File: config.mk
export PLATFORM = asap7
export DESIGN_NAME = aqp_esp_uart_tx
export DESIGN_NICKNAME = d
export VERILOG_FILES = /design/src/rtl/aqp_esp_uart_tx.sv
export SDC_FILE = /design/constraint.sdc
export NUM_CORES = 1
export LEC_CHECK = 0
export CAP_MARGIN = 15
export CORE_MARGIN = 1.2
export CORE_UTILIZATION = 46
export CORNER = TC
export CTS_CLUSTER_DIAMETER = 8
export DETAILED_ROUTE_END_ITERATION = 8
export DONT_BUFFER_PORTS = 1
export PLACE_DENSITY = 0.7
export SLEW_MARGIN = 20
export SYNTH_ARGS = -nofsm -noshare
export SYNTH_HDL_FRONTEND = slang
export SYNTH_SLANG_ARGS = --single-unit
File: constraint.sdc
# times in ps, capacitances in fF
create_clock -name clk -period 310 [get_ports clk]
set_clock_uncertainty 20 [all_clocks]
set_input_delay 77.5 -clock clk [delete_from_list [all_inputs] [get_ports clk]]
set_output_delay 77.5 -clock clk [all_outputs]
set_load 5 [all_outputs]
File: src/rtl/aqp_esp_uart_tx.sv
// rtl/aqp_esp_uart_tx.sv - 16-entry byte FIFO feeding an 8N1 UART transmitter toward the ESP32
// Optional CTS flow control enabled by defining ESP_UART_TX_CTS_EN.
module aqp_esp_uart_tx #(
  parameter int unsigned BAUD_DIV = 16
) (
  input  logic       clk,
  input  logic       reset,
  input  logic [7:0] wrdata,
  input  logic       wr_en,
  output logic       full,
  output logic       almost_full,
  output logic       empty,
  output logic       busy,
`ifdef ESP_UART_TX_CTS_EN
  input  logic       cts_n,
`endif
  output logic       txd
);

  typedef enum logic [2:0] {S_IDLE, S_LOAD, S_START, S_DATA, S_STOP} state_e;

  localparam logic [15:0] BAUD_LAST = 16'(BAUD_DIV - 1);

  logic [7:0]  mem [16];
  logic [3:0]  wridx_q, rdidx_q;
  logic [7:0]  rddata_q;
  logic [3:0]  count;
  logic        wr_accept, pop, cts_ok, baud_end;
  state_e      state_q;
  logic [7:0]  shreg_q;
  logic [15:0] baud_q;
  logic [2:0]  bit_q;
  logic        txd_q, busy_q;

  assign count       = wridx_q - rdidx_q;
  assign full        = (wridx_q + 4'd1) == rdidx_q;
  assign empty       = wridx_q == rdidx_q;
  assign almost_full = count >= 4'd8;
  assign wr_accept   = wr_en && !full;
  assign pop         = (state_q == S_IDLE) && !empty && cts_ok;
  assign baud_end    = baud_q == BAUD_LAST;
  assign txd         = txd_q;
  assign busy        = busy_q;

`ifdef ESP_UART_TX_CTS_EN
  logic cts_s1_q, cts_s2_q;

  // Resets to "not clear" so nothing leaves until the ESP actually grants CTS.
  always_ff @(posedge clk) begin
    if (reset) begin
      cts_s1_q <= 1'b1;
      cts_s2_q <= 1'b1;
    end else begin
      cts_s1_q <= cts_n;
      cts_s2_q <= cts_s1_q;
    end
  end

  assign cts_ok = !cts_s2_q;
`else
  assign cts_ok = 1'b1;
`endif

  // RAM contents are deliberately not reset; indices alone define validity.
  always_ff @(posedge clk) begin
    if (wr_accept) mem[wridx_q] <= wrdata;
    rddata_q <= mem[rdidx_q];
  end

  always_ff @(posedge clk) begin
    if (reset) begin
      wridx_q <= '0;
      rdidx_q <= '0;
    end else begin
      if (wr_accept) wridx_q <= wridx_q + 4'd1;
      if (pop)       rdidx_q <= rdidx_q + 4'd1;
    end
  end

  always_ff @(posedge clk) begin
    if (reset) begin
      state_q <= S_IDLE;
      shreg_q <= '0;
      baud_q  <= '0;
      bit_q   <= '0;
      txd_q   <= 1'b1;
      busy_q  <= 1'b0;
    end else begin
      busy_q <= wr_accept || !empty || (state_q != S_IDLE);
      case (state_q)
        S_IDLE: begin
          if (pop) state_q <= S_LOAD;
        end
        S_LOAD: begin
          shreg_q <= rddata_q;
          txd_q   <= 1'b0;
          baud_q  <= '0;
          bit_q   <= '0;
          state_q <= S_START;
        end
        S_START: begin
          if (baud_end) begin
            baud_q  <= '0;
            txd_q   <= shreg_q[0];
            state_q <= S_DATA;
          end else begin
            baud_q <= baud_q + 16'd1;
          end
        end
        S_DATA: begin
          if (baud_end) begin
            baud_q <= '0;
            if (bit_q == 3'd7) begin
              txd_q   <= 1'b1;
              state_q <= S_STOP;
            end else begin
              txd_q   <= shreg_q[1];
              shreg_q <= {1'b0, shreg_q[7:1]};
              bit_q   <= bit_q + 3'd1;
            end
          end else begin
            baud_q <= baud_q + 16'd1;
          end
        end
        S_STOP: begin
          if (baud_end) begin
            baud_q  <= '0;
            state_q <= S_IDLE;
          end else begin
            baud_q <= baud_q + 16'd1;
          end
        end
        default: state_q <= S_IDLE;
      endcase
    end
  end

endmodule

Word-level counts from Yosys, hierarchy flattened
Memories as Yosys holds them, arrays and structs flattened. A register that Yosys moved wholly into a read port is not among the register bits.
Index checks and enable logic that the tools add are counted.
{"block": "word_totals", "regBits": 40, "mem_count": 1, "out_inout_bits": 5, "mem_bits_rw": 128, "word_cells": 64}
{"block": "op_classes", "mux": 20, "n_reduce_logical": 15, "eq_ne": 14, "add_sub_neg": 5, "n_lt_le_gt_ge": 1}
{"name": "mem", "words": 16, "word_bits": 8, "rd": 1, "rd_clocked_by_memory_dff": 1, "write_ports": 1, "line_no": "24", "source": "logic [7:0] mem [16];"}
{"op": "$pmux W16 S2", "n": 1}
{"op": "$mux W3", "n": 7}
{"op": "$add A16 B1 Y16 const B", "n": 1}
{"op": "$eq A16 B4 Y1 const B", "n": 1}
{"op": "$mux W16", "n": 1}
{"op": "$mux W8", "n": 2}
{"op": "$pmux W8 S2", "n": 1}
{"op": "$pmux W3 S5", "n": 1}
{"op": "$ne A2 B2 Y1 const B", "n": 5}
{"op": "$add A4 B1 Y4 const B", "n": 2}
{"op": "$eq A4 B4 Y1", "n": 2}
{"op": "$eq A3 B2 Y1 const B", "n": 2}
{"op": "$eq A3 B3 Y1 const B", "n": 2}
{"op": "$pmux W3 S2", "n": 1}
{"op": "$reduce_and A3 Y1", "n": 2}
{"op": "$reduce_bool A3 Y1", "n": 2}
{"op": "$mux W1", "n": 5}
{"op": "$reduce_and A5 Y1", "n": 1}
{"op": "$ge A4 B4 Y1 const B", "n": 1}
{"op": "$reduce_bool A2 Y1", "n": 2}
{"op": "$sub A4 B4 Y4", "n": 1}
{"op": "$add A3 B1 Y3 const B", "n": 1}
{"op": "$eq A3 B1 Y1 const B", "n": 1}
{"op": "$logic_not A3 Y1", "n": 1}
{"op": "other kinds (6)", "n": 9}

Logic depth before layout (Yosys ltp)
Gate-level depths: netlist of run 1.
{"block": "logic_depth", "word_depth": 6, "depth_mapped": 11}

Least setup slack after synthesis of run 1
OpenSTA, ideal clock, no wires.
{"block": "synth_path", "kind": "register to register", "startpoint": "reg wridx_q[0]", "endpoint": "reg rdidx_q[3]", "synth_period_minus_slack_ps": 346.1, "stages_incl_launch_ff": 9, "t_required_ps": 272.7, "setup_time_ps": 17.3, "slack_ps": -36.1, "arrival_ps": 308.8, "cell_sequence": "DFFHQNx1 > BUFx2 > XNOR2x2 > AND4x1 > BUFx2 > OR3x1 > OR4x1 > XNOR2x2 > AND2x2"}
{"block": "synth_via", "elab_chain_len": 3}
{"item": "from (decl)", "line_no": "25", "source": "logic [3:0] wridx_q, rdidx_q;"}
{"item": "from (signal assigned)", "line_no": "75", "source": "if (wr_accept) wridx_q <= wridx_q + 4'd1;"}
{"item": "$eq A4 B4 Y1", "line_no": "37", "source": "assign empty = wridx_q == rdidx_q;"}
{"item": "net empty", "line_no": "12", "source": "output logic empty,"}
{"item": "$logic_not A1 Y1", "line_no": "40", "source": "assign pop = (state_q == S_IDLE) && !empty && cts_ok;"}
{"item": "$logic_and A1 B1 Y1", "line_no": "40"}
{"item": "to (signal assigned)", "line_no": "76", "source": "if (pop) rdidx_q <= rdidx_q + 4'd1;"}
{"item": "to (decl)", "line_no": "25"}
The timed path passes the listed nets, and every way through them passes these cells.
A chain may end at the register's enable or synchronous reset.

Final worst setup path of run 1
{"block": "layout_path", "startpoint": "reg wridx_q[2]", "endpoint": "out full"}
{"block": "layout_via", "elab_chain_len": 2}
{"item": "$add A4 B1 Y4", "line_no": "36", "source": "assign full = (wridx_q + 4'd1) == rdidx_q;"}
{"item": "$eq A4 B4 Y1", "line_no": "36"}
{"item": "to (decl)", "line_no": "10", "source": "output logic full,"}
Every way passes these cells.

==> results.json, run 1 <==
{
  "status": "finished, violations left",
  "violations": "negative setup slack",
  "grt_pass1_vias": 8123,
  "boundaryPins": 16,
  "track_usage_pct": 9.83,
  "wl_mm": 3.02,
  "core_um2": 267,
  "p_total_w": 0.00264,
  "r2r-start": "wridx_q[2]",
  "overflow": 0,
  "relSlewSlack_pct": 66.6,
  "crit_chain": "BUFx3, OR3x1, XNOR2x2, OA21x2, BUFx6f, AND2x4",
  "drtIter0Drc": 213,
  "fillers": 1237,
  "hold_slack_ps": 13.5,
  "nets": 1093,
  "highest_layer": "M5",
  "finalHoldViolCount": 0,
  "grt_max_degree": 33,
  "ys_warn_count": 1,
  "avgSynthCellArea_um2": 0.126,
  "stdcell_area_um2": 150,
  "htreeDepth": 4,
  "yosysTopAreaCell": "DFFHQNx1",
  "setup_viol": 144,
  "critPathKind": "reg2out",
  "worst_slack_ps": -86.8,
  "required_ps": 213,
  "ys_types": 29,
  "wl_m4_um": 363,
  "worst_slew_pin_slew_ps": 107,
  "end_kind": "output port",
  "grt_pass1_wl_mm": 4.49,
  "clkSinkCount": 176,
  "netlist_area_um2": 126,
  "synthTopCellsByCount": "176 x DFFHQNx1, 146 x NAND2x1, 143 x OA21x2",
  "n_antenna_cell": 0,
  "netlist_top_cells_area": "DFFHQNx1 41%, OA21x2 12%, NAND2x1 10%",
  "gp_congestion": 0.566,
  "p_per_area_nw_per_um2": 17600,
  "cp_slowest_cell": "DFFHQNx1",
  "hp-class": "in2reg",
  "numCtsBuffers": 17,
  "ir_worst_vdd_mv": 8.42,
  "dpl.cell_count": 1116,
  "async_flop_share_pct": 0,
  "leakagePower_nw": 160,
  "min_period_ps": 397,
  "crit_buf_inv": 2,
  "synth_ff_type": "DFFHQNx1",
  "finalNonFillerCells": 1215,
  "cpLargestDelayFamily": "flip-flops",
  "die_y_um": 19.0,
  "clock-root-buffer": "BUFx4",
  "place_area_um2": 131,
  "ys_seq_elements": 176,
  "cap_violations": 0,
  "die_x_um": 19.0,
  "start_kind": "flip-flop",
  "min_from": "wr_en",
  "vias_per_cell": 7.74,
  "rsz0062_at_grt": "true",
  "cts_tree": "done",
  "dieArea_um2": 359,
  "ant_nets": 0,
  "row_count": 60,
  "syn_nets": 1015,
  "drive_gt1_share_pct": 45.1,
  "cp_slowest_stage_delay_ps": 59,
  "synthCells": 1004,
  "startpoint": "wridx_q[2]",
  "dr.pass1.iters": 4,
  "clock_path_buffers": 2,
  "seq_area_frac_synth_pct": 40.7,
  "report.final.slew_viol_count": 0,
  "yosysMostFrequentCell": "DFFHQNx1",
  "wl_m3_mm": 1.46,
  "hpwl_mm": 1.67,
  "vias": 9403,
  "synth_top_area_share_pct": 40.7,
  "insertion_delay_ps": 87,
  "area.growth.synth_to_final_pct": 18.8,
  "wl_per_cell_um": 2.48,
  "wl_m2_mm": 1.16,
  "initial_core_util_pct": 47.3,
  "arrival_ps": 299,
  "cts.clk_slew.worst_paths_ps": 17,
  "dp_slack_ps": -30.0,
  "drc_errors": 0,
  "max_freq_mhz": 2520,
  "final_min_period_over_clock_period_pct": 128,
  "portBuffers": 0,
  "path_max_fanout": 2
}
[worst register-to-register path: stages (launching register included)]
cell and delay, ps:
DFFHQNx1 59, BUFx3 25, OR3x1 30, XNOR2x2 30
OA21x2 26, BUFx3 22, AO21x1 44, BUFx6f 36
NOR2x2 30, OA21x2 30
[through the flow]
| step | setup TNS (ps) | utilization (%) |
|---|---|---|
| final | -4111 | 56.2 |
| after global routing | -4873 | 56.2 |
| after CTS | -3841 | 54.3 |
| after detailed placement | -1814 | 49.0 |
| after global placement | -1747 | 49.0 |
| after floorplan | -1017 | - |
[metal layers]
metal | GRT usage, % | up-vias
M7 | 0 | -
M6 | 0 | 0
M5 | 1.65 | 0
M4 | 2.29 | 37
M3 | 19.0 | 626
M2 | 24.9 | 5178
M1 | - | 3562
[placed cells by master (no fill, tap or decap), types with 3 or more instances in the layout]
| cell type | n |
|---|---|
| BUFx2 | 27 |
| AND2x2 | 14 |
| BUFx6f | 24 |
| INVx2 | 3 |
| AO32x1 | 9 |
| NAND2x1 | 92 |
| NOR2x2 | 5 |
| AOI21x1 | 9 |
| BUFx4f | 8 |
| AO21x2 | 9 |
| BUFx12f | 18 |
| OAI21x1 | 6 |
| XOR2x2 | 6 |
| OR2x2 | 11 |
| INVx1 | 85 |
| OA211x2 | 60 |
| NOR2x1 | 13 |
| NAND2x2 | 55 |
| AO21x1 | 46 |
| OR4x1 | 6 |
| BUFx10 | 17 |
| AOI211x1 | 8 |
| CKINVDCx5p33 | 3 |
| INVx3 | 3 |
| XNOR2x2 | 8 |
| AND3x1 | 34 |
| BUFx3 | 65 |
| OR3x1 | 105 |
| AND4x1 | 7 |
| DFFHQNx1 | 175 |
| OA21x2 | 143 |
[layout make-up]
cell class | instances | area, um2 | share of cell area (%)
clock buffers | 21 | 3.88 | 2.59
inverters | 88 | 3.89 | 2.60
flip-flops and latches | 176 | 51.4 | 34.3
repair buffers | 141 | 16.9 | 11.3
clock inverters | 11 | 1.76 | 1.18
multi-input cells | 658 | 68.5 | 45.7
well taps | 120 | 3.50 | 2.34
[repair_timing]
item,CTS,global route
gates cloned,18,7
pin swaps,18,11
resized for setup,82,78
setup buffers,14,4
endpoints found under the hold margin,115,3
setup endpoints to repair,141,150
hold buffers,24,2
[flip-flops by register name, indices dropped and copies added (netlist names)]
name,count
state_q,3
shreg_q,8
wridx_q,4
mem,128
baud_q,16
rddata_q,8
txd,1
rdidx_q,4
busy,1
bit_q,3
[power by group]
group          switching, W  internal (W)
Combinational      0.000478      0.000603
Sequential        0.0000899      0.000910
Clock              0.000280      0.000276
Total              0.000848       0.00179
[logic make-up (layout without fill, tap and decap cells)]
logic type | Yosys count | after routing | synth area share (%)
XOR/XNOR | 15 | 15 | 1.92
AO/OA/AOI/OAI | 291 | 291 | 24.4
adder cells (fa/ha/maj) | 1 | 1 | 0.104
flip-flops | 176 | 176 | 40.7
buffers and inverters | 171 | 261 | 8.21
AND/OR/NAND/NOR | 350 | 351 | 24.7
[final timing paths]
path | to | slack (ps) | cells past startpoint
hold / removal | wridx_q[0] | 14 | 4
hold reg to reg | bit_q[2] | 34 | 1
setup reg to reg | mem[1][7] | -47 | 9
setup / recovery | full | -87 | 6
Power figures use the tool's default switching activity.
==> run 2: changes to the inputs <==
--- a/config.mk
+++ b/config.mk
@@ -13,6 +13,7 @@
 export DETAILED_ROUTE_END_ITERATION = 8
 export DONT_BUFFER_PORTS = 1
 export PLACE_DENSITY = 0.7
+export RECOVER_POWER = 50
 export SLEW_MARGIN = 20
 export SYNTH_ARGS = -nofsm -noshare
 export SYNTH_HDL_FRONTEND = slang
==> results.json, run 2 (synthesis gave the netlist of run 1 again) <==
{
  "largest_reg_flops": 128,
  "r2r_end": "mem[1][7]",
  "vias_per_cell": 7.74,
  "ir_worst_vdd_mv": 8.42,
  "path_max_fanout": 2,
  "intPower_w": 0.00179,
  "final_cell_mix": "175 x DFFHQNx1, 143 x OA21x2, 105 x OR3x1",
  "multiInputGateArea_um2": 68.5,
  "p_seq_share_pct": 37.9,
  "drtIter0Drc": 223,
  "end_kind": "output port",
  "worst_slack_ps": -86.5,
  "grt_max_degree": 33,
  "p_per_area_nw_per_um2": 17600,
  "cap_violations": 0,
  "max_freq_mhz": 2520,
  "fillers": 1238,
  "vias": 9399,
  "overflow": 0,
  "rsz0062_at_grt": "true",
  "report.final.slew_viol_count": 0,
  "grt_pass1_wl_mm": 4.49,
  "relSlewSlack_pct": 66.1,
  "grt_pass1_vias": 8123,
  "arrival_ps": 299,
  "drive_gt1_share_pct": 45.0,
  "min_period_ps": 397,
  "wl_per_cell_um": 2.48,
  "r2r_slack_ps": -47,
  "hpwl_mm": 1.67,
  "clkPwrFrac_pct": 21.1,
  "rr_worst_depth": 9,
  "finalHoldViolCount": 0,
  "die_x_um": 19.0,
  "leakagePower_nw": 160,
  "gp_congestion": 0.566,
  "clkSinkCount": 176,
  "min_from": "wr_en",
  "dpl.cell_count": 1116,
  "required_ps": 213,
  "power_frac_comb_pct": 41.0,
  "row_count": 60,
  "initial_core_util_pct": 47.3,
  "violations": "negative setup slack",
  "swShare_pct": 32.2,
  "worst_slew_pin_slew_ps": 108,
  "die_y_um": 19.0,
  "boundaryPins": 16,
  "hold_slack_ps": 13.2,
  "ant_nets": 0,
  "cts_tree": "done",
  "dieArea_um2": 359,
  "drc_errors": 0,
  "status": "finished, violations left",
  "wl_mm": 3.02,
  "track_usage_pct": 9.83,
  "start_kind": "flip-flop",
  "htreeDepth": 4,
  "hold_end": "wridx_q[0]",
  "final_min_period_over_clock_period_pct": 128,
  "clock_path_buffers": 2,
  "regMostFlops": "mem",
  "portBuffers": 0,
  "r2r-start": "wridx_q[2]",
  "numCtsBuffers": 17,
  "ff_latch_area_um2": 51.4,
  "nets": 1093,
  "fin_util_pct": 56.1,
  "hp-class": "in2reg",
  "finalNonFillerCells": 1215,
  "reg_top3": "mem x128, baud_q x16",
  "core_um2": 267,
  "cts.clk_slew.worst_paths_ps": 17,
  "dr.pass1.iters": 4,
  "insertion_delay_ps": 88,
  "setup_viol": 144,
  "clock-root-buffer": "BUFx4",
  "final_common_cell": "DFFHQNx1",
  "area.growth.synth_to_final_pct": 18.8,
  "n_antenna_cell": 0,
  "critPathKind": "reg2out",
  "holdPathStages": 4,
  "switchingPower_w": 0.000848
}
## run 2: cell count changes in the layout (fill, tap and decap cells not counted)
cell    previous run  this run
AND3x1            34        35
AND3x2             1         0
BUFx2             27        30
BUFx3             65        62
## run 2: area by class of cell
class	count	area share [%]
Multi-Input combinational cell	658	45.7
Sequential cell	176	34.3
Timing Repair Buffer	141	11.3
Inverter	88	2.60
Clock buffer	21	2.59
Tap cell	120	2.34
Clock inverter	11	1.18
## run 2: worst max path at each step
stage                       endpoint  cells past startpoint        from
after global routing            full                      5  rdidx_q[2]
after CTS                       full                      5  rdidx_q[2]
final                           full                      6  wridx_q[2]
after global placement    mem[13][2]                      8  wridx_q[2]
after floorplan           wridx_q[3]                      8  rdidx_q[2]
after detailed placement   mem[9][5]                      8  wridx_q[2]
## run 2: layer usage
| layer | vias up | routed length [um] | track usage (%) |
|---|---|---|---|
| M7 | - | 0 | 0 |
| M1 | 3562 | - | - |
| M3 | 628 | 1460 | 19.0 |
| M2 | 5176 | 1150 | 24.9 |
| M5 | 0 | 39 | 1.65 |
| M4 | 33 | 367 | 2.29 |
| M6 | 0 | 0 | 0 |
## run 2: through the flow
stage	TNS, ps	setup WS (ps)	cell area, um2	total power, W
floorplan	-1017	-24.0	129	0.00178
global placement	-1747	-28.6	131	0.00187
detailed placement	-1814	-30.0	131	0.00187
CTS	-3841	-90.8	145	0.00257
global route	-4889	-98.0	150	0.00270
finish	-4063	-86.5	150	0.00264
## run 2: power by group through the flow
stage               combinational [W]  sequential (W)  clock [W]
detailed placement           0.000860         0.00101          0
CTS                           0.00103        0.000986   0.000555
floorplan                    0.000782         0.00100          0
global route                  0.00112         0.00101   0.000574
global placement             0.000857         0.00101          0
finish                        0.00108         0.00100   0.000555
## run 2: worst max-delay path: stages (launching register included)
cell and delay, ps:
DFFHQNx1 59, BUFx3 25, OR3x1 30, XNOR2x2 30
OA21x2 25, BUFx6f 19, AND2x4 23
## run 2: repair_timing
| item | 4_1_cts | 5_1_grt |
|---|---|---|
| gates cloned | 18 | 7 |
| hold endpoints to repair | 115 | 3 |
| hold buffers | 24 | 2 |
| setup buffers | 14 | 4 |
| setup endpoints to repair | 141 | 150 |
| pin swaps | 18 | 11 |
| resized for setup | 82 | 78 |
==> run 3: changes to the inputs <==
==> constraint.sdc (replaced) <==
# times in ps, capacitances in fF
create_clock -name clk -period 310 [get_ports clk]
set_clock_uncertainty 20 [all_clocks]
set_input_delay 77.5 -clock clk [delete_from_list [all_inputs] [get_ports clk]]
set_output_delay 77.5 -clock clk [all_outputs]
set_load 10 [all_outputs]
==> results.json, run 3 (synthesis gave the netlist of run 1 again) <==
{
  "end_kind": "output port",
  "regMostFlops": "mem",
  "p_seq_share_pct": 36.6,
  "n_antenna_cell": 0,
  "clock-root-buffer": "BUFx4",
  "fillers": 1246,
  "path_max_fanout": 2,
  "intPower_w": 0.00181,
  "htreeDepth": 4,
  "die_x_um": 19.0,
  "insertion_delay_ps": 91,
  "dp_slack_ps": -24.6,
  "worst_slack_ps": -96.3,
  "relSlewSlack_pct": 64.3,
  "nets": 1088,
  "setup_tns_ps": -4523,
  "max_freq_mhz": 2460,
  "numCtsBuffers": 17,
  "swShare_pct": 33.2,
  "status": "finished, violations left",
  "required_ps": 213,
  "leakagePower_nw": 162,
  "cap_violations": 0,
  "clkSinkCount": 176,
  "row_count": 60,
  "switchingPower_w": 0.000900,
  "area.growth.synth_to_final_pct": 19.5,
  "finalNonFillerCells": 1210,
  "core_um2": 267,
  "cp_slowest_stage_delay_ps": 60,
  "wl_m4_um": 356,
  "hp-class": "in2reg",
  "grt_pass1_vias": 7984,
  "drc_errors": 0,
  "drive_gt1_share_pct": 44.1,
  "final_min_period_over_clock_period_pct": 131,
  "power_frac_comb_pct": 40.8,
  "wl_m2_mm": 1.18,
  "grt_max_degree": 46,
  "dr.pass1.iters": 4,
  "track_usage_pct": 9.22,
  "cp_slowest_cell": "DFFHQNx1",
  "report.final.slew_viol_count": 0,
  "crit_chain": "BUFx3, OR3x1, XNOR2x2, OA21x2, BUFx6f, AND2x4",
  "final_common_cell": "DFFHQNx1",
  "worst_slew_pin_slew_ps": 114,
  "drtIter0Drc": 221,
  "reg_top3": "mem x128, baud_q x16",
  "die_y_um": 19.0,
  "stdcell_area_um2": 151,
  "ir_worst_vdd_mv": 10.3,
  "ant_nets": 0,
  "violations": "negative setup slack",
  "hpwl_mm": 1.63,
  "finalHoldViolCount": 0,
  "cts_tree": "done",
  "wl_m3_mm": 1.39,
  "dieArea_um2": 359,
  "portBuffers": 0,
  "min_period_ps": 406,
  "setup_viol": 143,
  "clock_path_buffers": 2,
  "wl_mm": 2.95,
  "grt_pass1_wl_mm": 4.26,
  "p_per_area_nw_per_um2": 18000,
  "clkPwrFrac_pct": 22.7,
  "overflow": 0,
  "gp_congestion": 0.559,
  "place_area_um2": 130,
  "initial_core_util_pct": 47.3,
  "rsz0062_at_grt": "true",
  "cts.clk_slew.worst_paths_ps": 21,
  "vias_per_cell": 7.75,
  "final_cell_mix": "173 x DFFHQNx1, 143 x OA21x2, 105 x OR3x1",
  "dpl.cell_count": 1108,
  "critPathKind": "reg2out",
  "vias": 9382,
  "boundaryPins": 16,
  "start_kind": "flip-flop",
  "wl_per_cell_um": 2.44,
  "arrival_ps": 309,
  "largest_reg_flops": 128
}
## run 3: layout make-up
cell class | count | area (um2) | share of cell area (%)
timing repair buffer | 137 | 17.1 | 11.3
clock inverter | 14 | 3.53 | 2.34
tap | 120 | 3.50 | 2.32
multi-input combinational | 657 | 67.5 | 44.8
sequential | 176 | 51.4 | 34.1
inverter | 88 | 3.91 | 2.59
clock buffer | 18 | 3.81 | 2.52
## run 3: per-stage QoR
stage,power (W),util [%],hold WS (ps)
2_1_floorplan,0.00181,-,30.6
3_3_place_gp,0.00188,48.9,33.3
3_5_place_dp,0.00188,48.9,32.5
4_1_cts,0.00259,54.0,2.57
5_1_grt,0.00277,56.5,0.767
6_report,0.00271,56.5,2.54
## run 3: power by group through the flow
stage / combinational (W) / sequential, W / clock, W
final: 0.00111 / 0.000992 / 0.000615
after global routing: 0.00114 / 0.000997 / 0.000635
after CTS: 0.000988 / 0.000984 / 0.000617
after detailed placement: 0.000874 / 0.00101 / 0
after global placement: 0.000872 / 0.00101 / 0
after floorplan: 0.000806 / 0.00100 / 0
## run 3: timing repair
item,CTS,global route
cloned,10,14
hold buffers,16,0
resized for setup,56,71
pin swaps,16,26
setup endpoints to repair,140,147
setup buffers,19,14
hold endpoints to repair,132,0
## run 3: final timing paths
kind                                    to       start  slack, ps  depth (start not counted)
worst min register to register    bit_q[2]    bit_q[2]         33                          1
worst min-delay path            baud_q[13]       reset          3                          3
worst max-delay path                  full  wridx_q[2]        -96                          6
worst max register to register   mem[4][4]  rdidx_q[0]        -38                         10
## run 3: worst max-delay path: cells and delay by family (launching register included)
family                 cells  cell delay, ps
buffers and inverters      2              44
AND/OR/NAND/NOR            2              57
XOR/XNOR                   1              31
flip-flops                 1              60
AO/OA/AOI/OAI              1              27
## run 3: layer usage
| layer | part of all wire [%] | GRT usage, % |
|---|---|---|
| M2 | 40 | 24.1 |
| M3 | 47 | 17.4 |
| M4 | 12 | 2.09 |
| M5 | 0.91 | 1.46 |
| M6 | 0 | 0 |
| M7 | 0 | 0 |
